The PDK used here is ASAP7 with modified .lib files: the timing, capacitance and power values were changed, while the .lef, .gds and wire RC files are unchanged. All results below are for the modified .lib, and differ from what the original PDK gives.

File: config.mk
export PLATFORM = asap7
export DESIGN_NAME = seq_bit_serializer
export DESIGN_NICKNAME = d
export VERILOG_FILES = /design/src/rtl/seq_pkg.sv /design/src/rtl/seq_bit_serializer.sv
export SDC_FILE = /design/constraint.sdc
export NUM_CORES = 1
export LEC_CHECK = 0
export ABC_AREA = 1
export BUFFER_PORTS_ARGS = -buffer_cell BUFx2_ASAP7_75t_R
export CORE_MARGIN = 1.2
export CORE_UTILIZATION = 40
export CORNER = TC
export DETAILED_ROUTE_END_ITERATION = 10
export GPL_ROUTABILITY_DRIVEN = 1
export RECOVER_POWER = 50
export SLEW_MARGIN = 20
export SYNTH_ARGS = -nofsm -noshare
export SYNTH_HDL_FRONTEND = slang
export SYNTH_SLANG_ARGS = --single-unit
export TC_NLDM_LIB_FILES = /design/modified/asap7sc7p5t_AO_RVT_TT_nldm_211120.lib /design/modified/asap7sc7p5t_INVBUF_RVT_TT_nldm_220122.lib /design/modified/asap7sc7p5t_OA_RVT_TT_nldm_211120.lib /design/modified/asap7sc7p5t_SIMPLE_RVT_TT_nldm_211120.lib /design/modified/asap7sc7p5t_SEQ_RVT_TT_nldm_220123.lib
File: constraint.sdc
# times in ps, capacitances in fF
create_clock -name clk -period 440 [get_ports clk]
set_clock_uncertainty 5 [all_clocks]
set_input_delay 132 -clock clk [delete_from_list [all_inputs] [get_ports clk]]
set_output_delay 132 -clock clk [all_outputs]
set_load 5 [all_outputs]
File: src/rtl/seq_pkg.sv
// Shared definitions for the bit serializer: FSM state encoding and the
// default parallel word width.
package seq_pkg;

  localparam int SEQ_DATA_W_DEF = 8;

  typedef enum logic [1:0] {
    IDLE   = 2'd0,
    SHIFT  = 2'd1,
    PARITY = 2'd2
  } seq_state_e;

  // Plain-vector aliases of the state encoding for RTL that keeps state
  // in a logic vector.
  localparam logic [1:0] ST_IDLE   = IDLE;
  localparam logic [1:0] ST_SHIFT  = SHIFT;
  localparam logic [1:0] ST_PARITY = PARITY;

endpackage : seq_pkg

File: src/rtl/seq_bit_serializer.sv
// Parallel-to-serial converter: one DATA_W word in, MSB-first bit stream out
// with a frame-valid flag and an end-of-frame pulse.
//
// Build option: define SEQ_SER_PARITY_EN to append an even-parity bit
// (XOR of the accepted word) after the LSB of every frame.
//
// Handshake: a word transfers on a rising edge where in_valid && in_ready.
// in_ready is high in IDLE and in the final output cycle of a frame, so a
// word offered in that final cycle starts a gapless follow-on frame. While
// in_ready is low the source must hold in_valid/in_data stable; they are
// ignored. Reset wins over a simultaneous transfer (the word is dropped).
module seq_bit_serializer
  import seq_pkg::*;
#(
  parameter int   DATA_W   = SEQ_DATA_W_DEF,
  parameter logic IDLE_BIT = 1'b0
) (
  input  logic              clk,
  input  logic              rst,
  input  logic [DATA_W-1:0] in_data,
  input  logic              in_valid,
  output logic              in_ready,
  output logic              x,
  output logic              x_valid,
  output logic              frame_done,
  output logic [1:0]        dbg_state_o
);

  localparam int CNT_W = $clog2(DATA_W + 1);
  localparam logic [CNT_W-1:0] CNT_LAST   = CNT_W'(DATA_W - 1);
  localparam logic [CNT_W-1:0] CNT_PENULT = CNT_W'(DATA_W - 2);

  logic [1:0]        state_q, state_d;
  logic [CNT_W-1:0]  cnt_q, cnt_d;
  logic [DATA_W-1:0] sh_q, sh_d;
  logic              par_q, par_d;
  logic              x_q, x_d;
  logic              xv_q, xv_d;
  logic              fd_q, fd_d;
  logic              last_cycle;
  logic              accept;

  // Final output cycle of a frame: the LSB, or the parity bit when enabled.
`ifdef SEQ_SER_PARITY_EN
  assign last_cycle = (state_q == ST_PARITY);
`else
  assign last_cycle = (state_q == ST_SHIFT) && (cnt_q == CNT_LAST);
`endif

  assign in_ready    = (state_q == ST_IDLE) || last_cycle;
  assign accept      = in_valid && in_ready;
  assign x           = x_q;
  assign x_valid     = xv_q;
  assign frame_done  = fd_q;
  assign dbg_state_o = state_q;

  // Next-state logic: sh_q holds the bits still to be sent, left-aligned,
  // so the next bit is always sh_q[DATA_W-1].
  always_comb begin
    state_d = state_q;
    cnt_d   = cnt_q;
    sh_d    = sh_q;
    par_d   = par_q;
    x_d     = x_q;
    xv_d    = xv_q;
    fd_d    = 1'b0;
    if (accept) begin
      state_d = ST_SHIFT;
      cnt_d   = '0;
      sh_d    = {in_data[DATA_W-2:0], 1'b0};
      par_d   = ^in_data;
      x_d     = in_data[DATA_W-1];
      xv_d    = 1'b1;
    end else begin
      case (state_q)
        ST_SHIFT: begin
          if (cnt_q == CNT_LAST) begin
`ifdef SEQ_SER_PARITY_EN
            state_d = ST_PARITY;
            x_d     = par_q;
            xv_d    = 1'b1;
            fd_d    = 1'b1;
`else
            state_d = ST_IDLE;
            x_d     = IDLE_BIT;
            xv_d    = 1'b0;
`endif
          end else begin
            cnt_d = cnt_q + CNT_W'(1);
            x_d   = sh_q[DATA_W-1];
            sh_d  = {sh_q[DATA_W-2:0], 1'b0};
`ifndef SEQ_SER_PARITY_EN
            // The bit loaded now is the LSB, i.e. the last of the frame.
            fd_d  = (cnt_q == CNT_PENULT);
`endif
          end
        end
`ifdef SEQ_SER_PARITY_EN
        ST_PARITY: begin
          state_d = ST_IDLE;
          x_d     = IDLE_BIT;
          xv_d    = 1'b0;
        end
`endif
        default: begin
          state_d = ST_IDLE;
          x_d     = IDLE_BIT;
          xv_d    = 1'b0;
        end
      endcase
    end
  end

  // State and output registers; synchronous reset aborts any frame.
  always_ff @(posedge clk) begin
    if (rst) begin
      state_q <= ST_IDLE;
      cnt_q   <= '0;
      sh_q    <= '0;
      par_q   <= 1'b0;
      x_q     <= IDLE_BIT;
      xv_q    <= 1'b0;
      fd_q    <= 1'b0;
    end else begin
      state_q <= state_d;
      cnt_q   <= cnt_d;
      sh_q    <= sh_d;
      par_q   <= par_d;
      x_q     <= x_d;
      xv_q    <= xv_d;
      fd_q    <= fd_d;
    end
  end

endmodule : seq_bit_serializer

File: asap7_excerpts/config.mk
# Excerpt of asap7/config.mk
# A value set with ?= is a default, which the design's own settings replace.
export DONT_USE_CELLS          = *x1p*_ASAP7* *xp*_ASAP7*
export DONT_USE_CELLS          += SDF* ICG*
export IO_PLACER_H             ?= M4
export IO_PLACER_V             ?= M5
export MIN_ROUTING_LAYER       ?= M2
export MIN_CLK_ROUTING_LAYER   ?= M4
export MAX_ROUTING_LAYER       ?= M7
File: asap7_excerpts/tech.lef
# Excerpt of asap7/lef/asap7_tech_1x_201209.lef
LAYER M2
  TYPE ROUTING ;
  DIRECTION HORIZONTAL ;
  WIDTH 0.018 ;
  PITCH 0.045 0.036 ;
END M2
LAYER M3
  TYPE ROUTING ;
  DIRECTION VERTICAL ;
  PITCH 0.036 ;
  WIDTH 0.018 ;
END M3
LAYER M4
  TYPE ROUTING ;
  DIRECTION HORIZONTAL ;
  PITCH 0.048 ;
  WIDTH 0.024 ;
END M4
LAYER M5
  TYPE ROUTING ;
  DIRECTION VERTICAL ;
  PITCH 0.048 ;
  WIDTH 0.024 ;
END M5
LAYER M6
  TYPE ROUTING ;
  DIRECTION HORIZONTAL ;
  PITCH 0.064 ;
  WIDTH 0.032 ;
END M6
LAYER M7
  TYPE ROUTING ;
  DIRECTION VERTICAL ;
  PITCH 0.064 ;
  WIDTH 0.032 ;
  TYPE ROUTING ;
  DIRECTION VERTICAL ;
END M7
# Excerpt of asap7/lef/asap7sc7p5t_28_R_1x_220121a.lef
SITE asap7sc7p5t
  CLASS CORE ;
  SIZE 0.054 BY 0.270 ;
END asap7sc7p5t
File: asap7_excerpts/setRC.tcl
# Excerpt of asap7/setRC.tcl
# kohm/um and fF/um, for estimates until the routed wires are extracted.
set_layer_rc -layer M2 -resistance 4.62311E-02 -capacitance 1.84542E-01
set_layer_rc -layer M3 -resistance 3.63251E-02 -capacitance 1.53955E-01
set_layer_rc -layer M4 -resistance 2.03083E-02 -capacitance 1.89434E-01
set_layer_rc -layer M5 -resistance 1.93005E-02 -capacitance 1.71593E-01
set_layer_rc -layer M6 -resistance 1.18619E-02 -capacitance 1.76146E-01
set_layer_rc -layer M7 -resistance 1.25311E-02 -capacitance 1.47030E-01
set_wire_rc -signal -resistance 3.23151E-02 -capacitance 1.73323E-01
set_wire_rc -clock -resistance 5.13971E-02 -capacitance 1.44549E-01
File: asap7_excerpts/modified/cells.lib
/* modified .lib: these are not the original PDK's values */
/* An excerpt, not the whole library; the values are the modified ones that the flow read. Cells:
   for some kinds of gate, the type with the most instances after synthesis of the first run. Some
   cells of the worst setup path after synthesis of the first run are included. Some of that path's
   arcs have their delay table, with only the index points near the path's slews and loads. Further
   tables are examples, with their first few index points only. Units and nominal conditions, the
   same in each file, are given once. Other cells, attributes and tables are omitted. */
/* /design/modified/asap7sc7p5t_AO_RVT_TT_nldm_211120.lib (modified) */
library (asap7sc7p5t_AO_RVT_TT_nldm_211120) {
  delay_model : table_lookup;
  capacitive_load_unit (1,ff);
  leakage_power_unit : "1pW";
  time_unit : "1ps";
  voltage_unit : "1V";
  nom_voltage : 0.7;
  lu_table_template (delay_template_7x7_x1) {
    variable_1 : input_net_transition;
    variable_2 : total_output_net_capacitance;
  }
  power_lut_template (power_template_7x7_x1) {
    variable_1 : input_transition_time;
    variable_2 : total_output_net_capacitance;
  }
  cell (AOI21x1_ASAP7_75t_R) {
    area : 0.11664;
    leakage_power () {
      value : 274.231;
    }
    pin (Y) {
      direction : output;
      function : "(!A1 * !B) + (!A2 * !B)";
      max_capacitance : 23.04;
      timing () {
        related_pin : "A1";
        timing_sense : negative_unate;
        timing_type : combinational;
        cell_rise (delay_template_7x7_x1) {
          index_1 ("40, 80");
          index_2 ("5.76, 11.52, 23.04");
          values ( \
            "38.3699, 60.6332, 104.908", \
            "47.6942, 71.2351, 115.409" \
          );
        }
      }
      internal_power () {
        related_pin : "B";
        when : "(!A1 * !A2)";
        rise_power (power_template_7x7_x1) {
          index_1 ("5, 10");
          index_2 ("0.36, 0.72, 1.44");
          values ( \
            "0.167414, 0.170019, 0.173197", \
            "0.163622, 0.166862, 0.169793" \
          );
        }
      }
    }
    pin (A1) {
      direction : input;
      capacitance : 1.52415;
      rise_capacitance : 1.5054;
      fall_capacitance : 1.52415;
    }
    pin (A2) {
      direction : input;
      capacitance : 1.31971;
      rise_capacitance : 1.31971;
      fall_capacitance : 1.31858;
    }
    pin (B) {
      direction : input;
      capacitance : 1.55409;
      rise_capacitance : 1.55409;
      fall_capacitance : 1.55139;
    }
  }
}
/* /design/modified/asap7sc7p5t_INVBUF_RVT_TT_nldm_220122.lib (modified) */
library (asap7sc7p5t_INVBUF_RVT_TT_nldm_211120) {
  lu_table_template (delay_template_7x7_x1) {
    variable_1 : input_net_transition;
    variable_2 : total_output_net_capacitance;
  }
  cell (BUFx2_ASAP7_75t_R) {
    area : 0.0729;
    leakage_power () {
      value : 144.612;
    }
    pin (Y) {
      direction : output;
      function : "A";
      max_capacitance : 92.16;
      timing () {
        related_pin : "A";
        timing_sense : positive_unate;
        timing_type : combinational;
        cell_rise (delay_template_7x7_x1) {
          index_1 ("5, 10");
          index_2 ("1.44, 2.88");
          values ( \
            "23.8233, 28.4876", \
            "26.3241, 30.8904" \
          );
        }
      }
    }
    pin (A) {
      direction : input;
      capacitance : 0.737305;
      rise_capacitance : 0.737305;
      fall_capacitance : 0.737237;
    }
  }
  cell (INVx1_ASAP7_75t_R) {
    area : 0.04374;
    leakage_power () {
      value : 93.6206;
    }
    pin (Y) {
      direction : output;
      function : "!A";
      max_capacitance : 46.08;
    }
    pin (A) {
      direction : input;
      capacitance : 0.781109;
      rise_capacitance : 0.781109;
      fall_capacitance : 0.780755;
    }
  }
  cell (INVx5_ASAP7_75t_R) {
    area : 0.10206;
    pin (Y) {
      direction : output;
      function : "!A";
      max_capacitance : 184.32;
      timing () {
        related_pin : "A";
        timing_sense : negative_unate;
        timing_type : combinational;
        cell_fall (delay_template_7x7_x1) {
          index_1 ("80, 160, 320");
          index_2 ("2.88, 5.76, 11.52");
          values ( \
            "22.7228, 31.1079, 43.9083", \
            "29.2127, 40.8606, 58.3123", \
            "36.587, 52.6026, 76.7532" \
          );
        }
      }
    }
    pin (A) {
      direction : input;
      capacitance : 3.66344;
      rise_capacitance : 3.66276;
      fall_capacitance : 3.66344;
    }
  }
}
/* /design/modified/asap7sc7p5t_SIMPLE_RVT_TT_nldm_211120.lib (modified) */
library (asap7sc7p5t_SIMPLE_RVT_TT_nldm_211120) {
  lu_table_template (delay_template_7x7_x1) {
    variable_1 : input_net_transition;
    variable_2 : total_output_net_capacitance;
  }
  power_lut_template (power_template_7x7_x1) {
    variable_1 : input_transition_time;
    variable_2 : total_output_net_capacitance;
  }
  cell (AND3x1_ASAP7_75t_R) {
    area : 0.08748;
    leakage_power () {
      value : 232.756;
    }
    pin (Y) {
      direction : output;
      function : "(A * B * C)";
      max_capacitance : 46.08;
      timing () {
        related_pin : "A";
        timing_sense : positive_unate;
        timing_type : combinational;
        cell_rise (delay_template_7x7_x1) {
          index_1 ("5, 10");
          index_2 ("0.72, 1.44");
          values ( \
            "33.2929, 39.0421", \
            "35.2625, 41.0836" \
          );
        }
      }
    }
    pin (A) {
      direction : input;
      capacitance : 0.807964;
      rise_capacitance : 0.80707;
      fall_capacitance : 0.807964;
    }
    pin (B) {
      direction : input;
      capacitance : 0.757631;
      rise_capacitance : 0.757631;
      fall_capacitance : 0.741308;
    }
    pin (C) {
      direction : input;
      capacitance : 0.756637;
      rise_capacitance : 0.756637;
      fall_capacitance : 0.738809;
    }
  }
  cell (NAND2x1_ASAP7_75t_R) {
    area : 0.08748;
    leakage_power () {
      value : 177.909;
    }
    pin (Y) {
      direction : output;
      function : "(!A) + (!B)";
      max_capacitance : 46.08;
      timing () {
        related_pin : "A";
        timing_sense : negative_unate;
        timing_type : combinational;
        cell_rise (delay_template_7x7_x1) {
          index_1 ("5, 10");
          index_2 ("0.72, 1.44, 2.88");
          values ( \
            "12.5563, 16.143, 23.1386", \
            "14.6319, 18.3363, 25.3086" \
          );
        }
      }
      internal_power () {
        related_pin : "B";
        rise_power (power_template_7x7_x1) {
          index_1 ("5, 10, 20");
          index_2 ("0.72, 1.44, 2.88");
          values ( \
            "0.197773, 0.20564, 0.212012", \
            "0.189992, 0.196156, 0.203286", \
            "0.182295, 0.186985, 0.19409" \
          );
        }
      }
    }
    pin (A) {
      direction : input;
      capacitance : 1.14861;
      rise_capacitance : 1.14861;
      fall_capacitance : 1.10661;
    }
    pin (B) {
      direction : input;
      capacitance : 1.14878;
      rise_capacitance : 1.14706;
      fall_capacitance : 1.14878;
    }
  }
  cell (NOR2x1_ASAP7_75t_R) {
    area : 0.08748;
    leakage_power () {
      value : 110.785;
    }
    pin (Y) {
      direction : output;
      function : "(!A * !B)";
      max_capacitance : 46.08;
    }
    pin (A) {
      direction : input;
      capacitance : 1.35184;
      rise_capacitance : 1.30105;
      fall_capacitance : 1.35184;
    }
    pin (B) {
      direction : input;
      capacitance : 1.37319;
      rise_capacitance : 1.37319;
      fall_capacitance : 1.36986;
    }
  }
  cell (NOR2x2_ASAP7_75t_R) {
    area : 0.1458;
    pin (Y) {
      direction : output;
      function : "(!A * !B)";
      max_capacitance : 92.16;
      timing () {
        related_pin : "B";
        timing_sense : negative_unate;
        timing_type : combinational;
        cell_fall (delay_template_7x7_x1) {
          index_1 ("40, 80");
          index_2 ("5.76, 11.52, 23.04, 46.08");
          values ( \
            "32.4016, 45.0272, 68.0081, 113.951", \
            "43.3991, 60.1314, 86.0193, 132.148" \
          );
        }
      }
    }
    pin (A) {
      direction : input;
      capacitance : 2.60657;
      rise_capacitance : 2.51456;
      fall_capacitance : 2.60657;
    }
    pin (B) {
      direction : input;
      capacitance : 2.76862;
      rise_capacitance : 2.76862;
      fall_capacitance : 2.75875;
    }
  }
  cell (OR3x1_ASAP7_75t_R) {
    area : 0.08748;
    leakage_power () {
      value : 198.561;
    }
    pin (Y) {
      direction : output;
      function : "(A) + (B) + (C)";
      max_capacitance : 46.08;
      timing () {
        related_pin : "A";
        timing_sense : positive_unate;
        timing_type : combinational;
        cell_rise (delay_template_7x7_x1) {
          index_1 ("5, 10, 20");
          index_2 ("0.72, 1.44, 2.88");
          values ( \
            "13.5708, 16.6923, 22.6243", \
            "15.28, 18.3956, 24.337", \
            "18.2125, 21.3356, 27.2836" \
          );
        }
      }
    }
    pin (A) {
      direction : input;
      capacitance : 0.680235;
      rise_capacitance : 0.680235;
      fall_capacitance : 0.677824;
    }
    pin (B) {
      direction : input;
      capacitance : 0.636021;
      rise_capacitance : 0.623004;
      fall_capacitance : 0.636021;
    }
    pin (C) {
      direction : input;
      capacitance : 0.63635;
      rise_capacitance : 0.622119;
      fall_capacitance : 0.63635;
    }
  }
  cell (TIELOx1_ASAP7_75t_R) {
    area : 0.04374;
    leakage_power () {
      value : 2.00326;
    }
    pin (L) {
      direction : output;
      function : "0";
    }
  }
}
/* /design/modified/asap7sc7p5t_SEQ_RVT_TT_nldm_220123.lib (modified) */
library (asap7sc7p5t_SEQ_RVT_TT_nldm_220123) {
  lu_table_template (delay_template_7x7) {
    variable_1 : input_net_transition;
    variable_2 : total_output_net_capacitance;
  }
  power_lut_template (passive_power_template_7x1) {
    variable_1 : input_transition_time;
  }
  cell (DFFHQNx1_ASAP7_75t_R) {
    area : 0.2916;
    leakage_power () {
      value : 425.013;
    }
    pin (QN) {
      direction : output;
      function : "IQN";
      max_capacitance : 46.08;
      timing () {
        related_pin : "CLK";
        timing_sense : non_unate;
        timing_type : rising_edge;
        cell_rise (delay_template_7x7) {
          index_1 ("5, 10");
          index_2 ("5.76, 11.52");
          values ( \
            "79.5727, 105.335", \
            "81.4596, 107.222" \
          );
        }
      }
    }
    pin (CLK) {
      direction : input;
      capacitance : 0.460494;
      rise_capacitance : 0.460233;
      fall_capacitance : 0.460494;
      internal_power () {
        when : "(!D * !QN)";
        fall_power (passive_power_template_7x1) {
          index_1 ("5, 10, 20");
          values ( \
            "0.59679, 0.593221, 0.587086" \
          );
        }
      }
    }
    pin (D) {
      direction : input;
      capacitance : 0.542057;
      rise_capacitance : 0.542057;
      fall_capacitance : 0.539035;
    }
    ff (IQN,IQNN) {
      clocked_on : "CLK";
      next_state : "!D";
    }
  }
}
The following results are with the modified .lib, not the original.
# Use of the excerpt's cells after synthesis of the first run
[synth_cell_usage] cell="AOI21x1" n=20 area_um2=2.333
[synth_cell_usage] cell="DFFHQNx1" n=14 area_um2=4.082
[synth_cell_usage] cell="NAND2x1" n=8 area_um2=0.700
[synth_cell_usage] cell="INVx1" n=7 area_um2=0.306
[synth_cell_usage] cell="OR3x1" n=5 area_um2=0.437
[synth_cell_usage] cell="NOR2x1" n=4 area_um2=0.350
[synth_cell_usage] cell="BUFx2" n=3 area_um2=0.219
[synth_cell_usage] cell="NOR2x2" n=2 area_um2=0.292
[synth_cell_usage] cell="AND3x1" n=2 area_um2=0.175
[synth_cell_usage] cell="INVx5" n=1 area_um2=0.102
[synth_cell_usage] cell="TIELOx1" n=1 area_um2=0.044
[synth_cell_usage] cell="types not in the excerpt (7)" n=16 area_um2=1.910
[synth_cell_usage] cell="total" n=83 area_um2=10.950

# Worst setup path after synthesis of the first run, arc by arc
# No wires, ideal clock.
[synth_launch] path_kind="register to output" launch_clk_at_ps=0.0
[synth_arcs] cell="DFFHQNx1" arc="CLK to QN" edge_in_out="rise to rise" input_slew_ps=0.0 fanout=5 output_load_fF=6.41 arc_delay_ps=80.6
[synth_arcs] cell="NOR2x2" arc="B to Y" edge_in_out="rise to fall" input_slew_ps=72.1 fanout=10 output_load_fF=12.20 arc_delay_ps=58.6
[synth_arcs] cell="AOI21x1" arc="A1 to Y" edge_in_out="fall to rise" input_slew_ps=68.5 fanout=9 output_load_fF=10.17 arc_delay_ps=62.7
[synth_arcs] cell="INVx5" arc="A to Y" edge_in_out="rise to fall" input_slew_ps=95.5 fanout=3 output_load_fF=6.53 arc_delay_ps=34.8
[synth_capture] t_arrival_ps=236.8 required_time_ps=303.0 slack_ps=66.2

The following results are with the modified .lib, not the original.
==> run_results.csv, run 1 <==
group,metric,value,unit
sta,rsz0062_at_grt,"no",
placed_design,hpwl,141,um
synth,synth_compound_area_share,35.0,%
synth,syn_area,11.0,um^2
routing,drc,0,
clock_tree,cts_root_buf,"BUFx2",
synth,synth-seq-cells,14,
clock_tree,clkTransAtPathRegs,32,ps
job,max_cap_violations,0,
sta,worst_pin_slew,122,ps
cells_and_area,syn_to_final_growth,21.0,%
routing,drt-total-wl,182,um
cells_and_area,diodes,0,
worst_hold_path,min_path_type,"reg -> reg",
routing,vias,733,
setup_path,path_class,"reg -> out",
cells_and_area,drive_above_1_share,30.0,%
synth,synth_fp_nets,94,
routing,routed_via_density,5.39,
synth,synth_cell_types,18,
sta,fin_crit,426,ps
floorplan,chipWidth,7.63,um
routing,m3_length,78,um
placed_design,port_buffers,15,
routing,dr.pass1.iters,2,
sta,fmax,2350,MHz
clock_tree,numCtsBuffers,3,
pwr,powerDensity,5520,nW/um^2
routing,m4_length,13,um
clock_tree,clk_latency,62,ps
sta,relSlewSlack,61.9,%
cells_and_area,fin_area,13.3,um^2
global_routing,grt_max_degree,12,
floorplan,core_area,25.2,um^2
synth,avgSynthCellArea,0.132,um^2
routing,wl_m2,80,um
floorplan,die_y,7.63,um
sta,hold_viol_final,0,
global_routing,grt_pass1_vias,752,
routing,wl_per_cell,1.34,um
clock_tree,cts_sinks,14,
cells_and_area,final_cell_mix,"20 x AOI21x1, 20 x BUFx2, 13 x DFFHQNx1",
clock_tree,hold_buffers,0,
sta,tns,0,ps
synth,yosys_warnings,1,
setup_path,cp-start-kind,"register",
pwr,p_leak,0.0182,uW
floorplan,ios,17,
routing,top_layer_used,"M5",
setup_path,arrival,289,ps
synth,ys_seq_area_share,37.3,%
routing,first_iter_violations,1,
synth,synthAdderAreaFrac,0,%
placed_design,placed_cell_area,13.0,um^2
setup_path,worstPathRequired,303,ps
routing,detail-route-antenna-nets,0,
sta,fin_crit_sh,96.8,%
global_routing,grt_pass1_wl,319,um
synth,synth_comb_area_leader,"compound AO/OA/AOI/OAI gates",
clock_tree,cts_max_level,1,
global_routing,grt_usage,4.39,%
clock_tree,clock_path_buffers,2,
clock_tree,cts_tree,"done",
setup_path,end_kind,"output port",
floorplan,rows,18,
run_status,status,"finished, final reports clean",
placed_design,place_congestion,0.459,
floorplan,start_util,43.5,%
sta,setup_violations,0,
sta,report.final.slew_viol_count,0,
pwr,irDropWorstVdd,1950,uV
floorplan,dieArea,58.2,um^2
synth,synth-xor-area-share,0,%
synth,synthSimpleGateAreaFrac,19.7,%
cells_and_area,fillCellCount,145,
cells_and_area,final_util,52.6,%
cells_and_area,fin_nets,113,
global_routing,gr-total-overflow,0,
setup_path,crit_fanout,8,
synth,syn_inst,83,
-- cell type report --
type	count	area (um^2)	share of cell area (%)
Clock buffer	3	0.219	1.65
Inverter	10	0.525	3.96
Tap cell	36	1.05	7.92
Timing Repair Buffer	18	1.33	10.0
Sequential cell	14	4.10	30.9
Tie cell	1	0.0437	0.330
Multi-Input combinational cell	54	5.99	45.2
-- what timing repair did --
item / CTS / global route
gates resized for setup: 1 / 0
endpoints found under the setup margin: 3 / 0
endpoints found under the hold margin: 0 / 0
setup buffers: 1 / 0
-- synthesized netlist by cell type --
library cell	n	area share, %
AOI21x1	20	21
DFFHQNx1	14	37
NAND2x1	8	6.4
INVx1	7	2.8
AOI211x1	6	9.6
OR3x1	5	4.0
AO21x1	4	3.2
NOR2x1	4	3.2
BUFx2	3	2.0
AND3x1	2	1.6
INVx2	2	1.1
NOR2x2	2	2.7
AO21x2	1	0.93
BUFx3	1	0.80
INVx5	1	0.93
OR2x2	1	0.80
OR2x4	1	1.1
TIELOx1	1	0.40
-- power by group --
part / internal, uW / switching (uW) / total, uW
logic: 3.51 / 9.95 / 13.5
clock network: 5.02 / 11.4 / 16.5
registers: 41.0 / 2.24 / 43.3
-- sequential cells by signal (all words and copies together) (netlist names) --
register / count
dbg_state_o: 1
sh_q: 7
frame_done: 1
x: 1
cnt_q: 4
-- per-layer routing --
layer,global-route usage (%),vias to the layer above
M5,2.24,0
M1,-,311
M7,0,-
M4,2.05,12
M6,0,0
M2,9.51,380
M3,7.83,30
-- critical path: stages (launching register included) --
cell and delay, ps:
DFFHQNx2 102, INVx2 63, BUFx2 61
-- path summary, 6_finish.rpt --
path | from | endpoint | slack [ps] | cells past startpoint
setup reg to reg | cnt_q[0] | sh_q[7] | 78 | 6
setup / recovery | dbg_state_o[0] | dbg_state_o[0] | 14 | 2
hold reg to reg | sh_q[6] | sh_q[6] | 72 | 2
hold / removal | sh_q[6] | sh_q[6] | 72 | 2
-- cell families after synthesis --
group | count (synthesis)
AND/OR/NAND/NOR | 23
buffers and inverters | 14
other | 1
AO/OA/AOI/OAI | 31
flip-flops | 14
-- through the flow --
step	hold slack [ps]	std cells	worst slack, ps	power, uW
2_1_floorplan	69.9	83	66.2	55.4
3_3_place_gp	73.7	132	63.8	58.5
3_5_place_dp	72.8	132	61.5	58.6
4_1_cts	71.8	136	13.1	73.8
5_1_grt	75.6	136	1.71	76.2
6_report	71.5	136	14.3	73.2
Power figures use the tool's default switching activity.
==> run 2: changes to the inputs <==
- CTS_BUF_LIST: not set -> BUFx4_ASAP7_75t_R
- RECOVER_POWER: 50 -> not set
- clock period: 440 -> 480 ps (I/O delays scaled with it)
The following results are with the modified .lib, not the original.
==> run 2 against run 1 <==
Final area is 1.1% higher. Register-to-register slack improved by 59 ps. Clock power grew 22%. Critical endpoint is now in_ready. Highest routed layer unchanged.
==> run_results.csv, run 2 (same netlist as run 1, synthesis figures left out) <==
group,metric,value,unit
setup_path,end_kind,"output port",
floorplan,die_y,7.63,um
setup_path,slowest_delay,67,ps
sta,tns,0,ps
cells_and_area,top_register,"sh_q",
floorplan,rows,18,
clock_tree,clkTransAtPathRegs,26,ps
placed_design,hpwl,137,um
pwr,p_leak,0.0183,uW
global_routing,grt_usage,4.33,%
cells_and_area,largest_reg_flops,7,
floorplan,dieArea,58.2,um^2
cells_and_area,diodes,0,
routing,dr.pass1.iters,2,
routing,detail-route-antenna-nets,0,
routing,wl_per_cell,1.34,um
cells_and_area,fillCellCount,148,
clock_tree,cts_sinks,14,
setup_path,worstPathRequired,331,ps
placed_design,place_ws,93.9,ps
routing,wl_m2,77,um
setup_path,path_delay_family,"buffers and inverters",
sta,fin_crit_sh,97.1,%
clock_tree,clk_latency,72,ps
cells_and_area,stdcell_count,137,
setup_path,startpoint,"cnt_q[3]",
global_routing,grt_pass1_wl,321,um
clock_tree,cts_max_level,1,
cells_and_area,syn_to_final_growth,22.4,%
run_status,status,"finished, final reports clean",
routing,drc,0,
floorplan,core_area,25.2,um^2
routing,first_iter_violations,32,
routing,m4_length,14,um
setup_path,crit-reg2reg-launch,"cnt_q[0]",
sta,hold_viol_final,0,
pwr,powerDensity,5410,nW/um^2
floorplan,start_util,43.5,%
global_routing,grt_pass1_vias,790,
setup_path,arrival,317,ps
sta,relSlewSlack,62.1,%
placed_design,place_congestion,0.458,
sta,fin_crit,466,ps
setup_path,path_cells,"INVx2, NOR2x2, AOI21x1, INVx5, BUFx2",
floorplan,chipWidth,7.63,um
clock_tree,cts_tree,"done",
routing,routed_via_density,5.50,
global_routing,gr-total-overflow,0,
routing,drt-total-wl,183,um
cells_and_area,fin_nets,113,
setup_path,cp-start-kind,"register",
clock_tree,hold_buffers,0,
sta,fmax,2150,MHz
sta,layout_setup_ws,13.8,ps
routing,vias,754,
job,max_cap_violations,0,
clock_tree,cts.repair.resized,0,
sta,report.final.slew_viol_count,0,
sta,rsz0062_at_grt,"no",
routing,m3_length,81,um
cells_and_area,final_common_cell,"AOI21x1",
worst_hold_path,hold_start,"sh_q[6]",
clock_tree,cts_setup_buffers,0,
cells_and_area,final_cell_mix,"20 x AOI21x1, 15 x BUFx2, 14 x DFFHQNx1",
cells_and_area,final_util,53.2,%
clock_tree,clock_path_buffers,2,
placed_design,dp_cells,133,
sta,timing.hold.ws,72.4,ps
setup_path,critical_path_buf_inv_count,3,
clock_tree,numCtsBuffers,3,
setup_path,crit_fanout,9,
cells_and_area,reg_top3,"sh_q x7, cnt_q x4",
sta,setup_violations,0,
cells_and_area,drive_above_1_share,28.7,%
floorplan,ios,17,
worst_hold_path,min_path_type,"reg -> reg",
setup_path,path_class,"reg -> out",
sta,worst_pin_slew,121,ps
clock_tree,cts_root_buf,"BUFx4",
global_routing,grt_max_degree,12,
pwr,irDropWorstVdd,1510,uV
setup_path,slowest_stage,"DFFHQNx1",
placed_design,port_buffers,15,
## run 2: cell types whose count changed in the layout (fill, tap and decap cells not counted)
cell | before | now
DFFHQNx2 | 1 | 0
DFFHQNx1 | 13 | 14
INVx1 | 7 | 8
BUFx3 | 1 | 3
BUFx4 | 0 | 3
BUFx2 | 20 | 15
## run 2: final timing paths
| kind | endpoint | slack (ps) | cells after the start |
|---|---|---|---|
| max | in_ready | 14 | 5 |
| min | sh_q[6] | 72 | 2 |
| max reg2reg | sh_q[3] | 136 | 6 |
| min reg2reg | sh_q[6] | 72 | 2 |
## run 2: cell type report
cell class                 instances  area (um^2)  share of cell area, %
timing repair buffer              18         1.36                   10.1
inverter                          10        0.525                   3.92
clock inverter                     1       0.0437                  0.326
clock buffer                       3        0.306                   2.29
multi-input combinational         54         5.99                   44.7
tie                                1       0.0437                  0.326
tap                               36         1.05                   7.83
sequential                        14         4.08                   30.5
## run 2: worst register-to-register path: stages, from the launching register on
cell and delay, ps:
DFFHQNx1 91, NOR2x2 30, BUFx3 53, NAND2x1 49, AOI21x1 52, NAND2x1 40, AOI21x1 16
## run 2: power breakdown
part	switching [uW]	internal, uW	total (uW)
sequential	2.03	37.6	39.6
clock	11.7	8.47	20.2
combinational	9.20	3.43	12.6
## run 2: per-layer routing
| metal | GRT usage (%) | part of all wire [%] | vias to the layer above |
|---|---|---|---|
| M3 | 8.00 | 44 | 34 |
| M7 | 0 | 0 | - |
| M4 | 1.69 | 7.7 | 11 |
| M5 | 2.17 | 4.4 | 0 |
| M6 | 0 | 0 | 0 |
| M2 | 9.40 | 42 | 397 |
| M1 | - | - | 312 |
## run 2: stage by stage
stage / power [uW] / instance area [um^2]
2_1_floorplan: 50.7 / 10.9
3_3_place_gp: 53.8 / 13.0
3_5_place_dp: 53.9 / 13.0
4_1_cts: 73.1 / 13.4
5_1_grt: 75.0 / 13.4
6_report: 72.5 / 13.4
==> run 3: changes to the inputs <==
- CORE_MARGIN: 1.2 -> not set
- CORE_UTILIZATION: 40 -> 46
- PLACE_DENSITY: not set -> 0.7
- REMOVE_ABC_BUFFERS: not set -> 1
The following results are with the modified .lib, not the original.
==> run 3 against run 2 <==
Wire length down 6.0%. Global-route usage up 0.52 points. Sequential power about the same. Register-to-register slack better by 2 ps. First-iteration DRC count down 100%. Critical path type unchanged. Flip-flop and latch count unchanged. Clock power down 6%. Utilization up 7.1 points. Cell count down 2.2%. Sequential share of layout area up 0.23 points.
==> run_results.csv, run 3 (same netlist as run 1, synthesis figures left out) <==
group,metric,value,unit
routing,dr.pass1.iters,1,
setup_path,worstPathRequired,331,ps
sta,fmax,2160,MHz
global_routing,grt_usage,4.84,%
cells_and_area,diodes,0,
clock_tree,cts_max_level,1,
cells_and_area,fillCellCount,126,
sta,tns,0,ps
setup_path,path_class,"reg -> out",
setup_path,slowest_delay,66,ps
floorplan,start_util,49.6,%
routing,drc,0,
placed_design,port_buffers,15,
cells_and_area,syn_to_final_growth,21.4,%
clock_tree,cts.repair.resized,0,
pwr,p_seq_share,55.7,%
clock_tree,clkTransAtPathRegs,23,ps
cells_and_area,fin_nets,113,
global_routing,grt_pass1_vias,722,
setup_path,path_cells,"INVx2, NOR2x2, AOI21x1, INVx5, BUFx2",
clock_tree,cts_setup_buffers,0,
pwr,p_comb_share,17.7,%
floorplan,ios,17,
setup_path,slowest_stage,"DFFHQNx1",
pwr,switchingPower,22.1,uW
routing,routed_via_density,5.66,
clock_tree,cts_tree,"done",
pwr,irDropWorstVdd,1610,uV
setup_path,arrival,314,ps
cells_and_area,final_common_cell,"AOI21x1",
sta,relSlewSlack,62.1,%
job,max_cap_violations,0,
placed_design,hpwl,130,um
global_routing,grt_max_degree,12,
clock_tree,clock_path_buffers,2,
placed_design,place_congestion,0.469,
cells_and_area,ff_latch_area,4.08,um^2
routing,vias,759,
global_routing,grt_pass1_wl,298,um
pwr,p_int,49.1,uW
floorplan,core_area,22.1,um^2
floorplan,rows,17,
worst_hold_path,min_path_type,"reg -> reg",
setup_path,cp-start-kind,"register",
routing,drt-total-wl,172,um
clock_tree,cts_sinks,14,
clock_tree,clk_latency,71,ps
sta,report.final.slew_viol_count,0,
pwr,p_leak,0.0183,uW
setup_path,crit_fanout,9,
setup_path,end_kind,"output port",
pwr,powerDensity,5360,nW/um^2
sta,timing.hold.ws,72.9,ps
clock_tree,hold_buffers,0,
setup_path,path_delay_family,"buffers and inverters",
floorplan,die_y,6.88,um
cells_and_area,final_cell_mix,"20 x AOI21x1, 15 x BUFx2, 14 x DFFHQNx1",
sta,worst_pin_slew,121,ps
cells_and_area,drive_above_1_share,29.0,%
sta,rsz0062_at_grt,"no",
sta,fin_crit_sh,96.5,%
setup_path,critical_path_buf_inv_count,3,
pwr,p_sw_share,31.0,%
run_status,status,"finished, final reports clean",
routing,first_iter_violations,0,
sta,fin_crit,463,ps
routing,detail-route-antenna-nets,0,
cells_and_area,top_register,"sh_q",
floorplan,chipWidth,6.88,um
floorplan,dieArea,47.3,um^2
pwr,p_clk_share,26.6,%
global_routing,gr-total-overflow,0,
clock_tree,cts_root_buf,"BUFx4",
cells_and_area,reg_top3,"sh_q x7, cnt_q x4",
clock_tree,numCtsBuffers,3,
routing,wl_per_cell,1.28,um
sta,setup_violations,0,
cells_and_area,largest_reg_flops,7,
cells_and_area,multi_input_area,5.99,um^2
sta,hold_viol_final,0,
-- run 3: changes by cell type in the layout (fill, tap and decap cells not counted), sizes merged --
cell | previous run | this run
INV | 11 | 10
-- run 3: per-layer routing --
metal	GRT usage, %	wire, um
M5	2.28	8
M3	8.78	78
M2	11.1	74
M6	0	0
M7	0	0
M4	1.54	11
-- run 3: power groups by stage --
stage | registers, uW | logic (uW) | clock network [uW]
5_1_grt | 39.8 | 13.2 | 20.4
2_1_floorplan | 41.0 | 8.44 | 0
3_3_place_gp | 41.2 | 12.6 | 0
3_5_place_dp | 41.2 | 12.7 | 0
4_1_cts | 39.7 | 12.7 | 19.2
6_report | 39.7 | 12.6 | 19.0
-- run 3: worst register-to-register path: stages (launching register included) --
cell,delay (ps)
DFFHQNx1,91
NOR2x2,31
BUFx3,53
NAND2x1,50
AOI21x1,52
NAND2x1,39
AOI21x1,16
-- run 3: area by class of cell --
cell class / count / share of cell area [%]
inverter: 10 / 3.95
timing repair buffer: 18 / 10.2
multi-input combinational: 54 / 45.1
tie: 1 / 0.329
clock buffer: 3 / 2.30
tap: 34 / 7.46
sequential: 14 / 30.7
-- run 3: worst paths after layout --
check | start | endpoint | slack (ps) | cells after the start
worst max-delay path | cnt_q[3] | in_ready | 17 | 5
worst max register to register | cnt_q[0] | sh_q[7] | 138 | 6
worst min-delay path | sh_q[5] | sh_q[5] | 73 | 2
worst min register to register | sh_q[5] | sh_q[5] | 73 | 2
-- run 3: through the flow --
step,instances,total power [uW],util (%),instance area [um^2],worst slack [ps]
floorplan,79,49.5,-,10.6,93.2
global placement,131,53.8,58.9,13.0,98.5
detailed placement,131,53.9,58.9,13.0,96.1
CTS,134,71.6,60.3,13.3,16.8
global route,134,73.4,60.3,13.3,6.27
finish,134,71.3,60.3,13.3,16.9
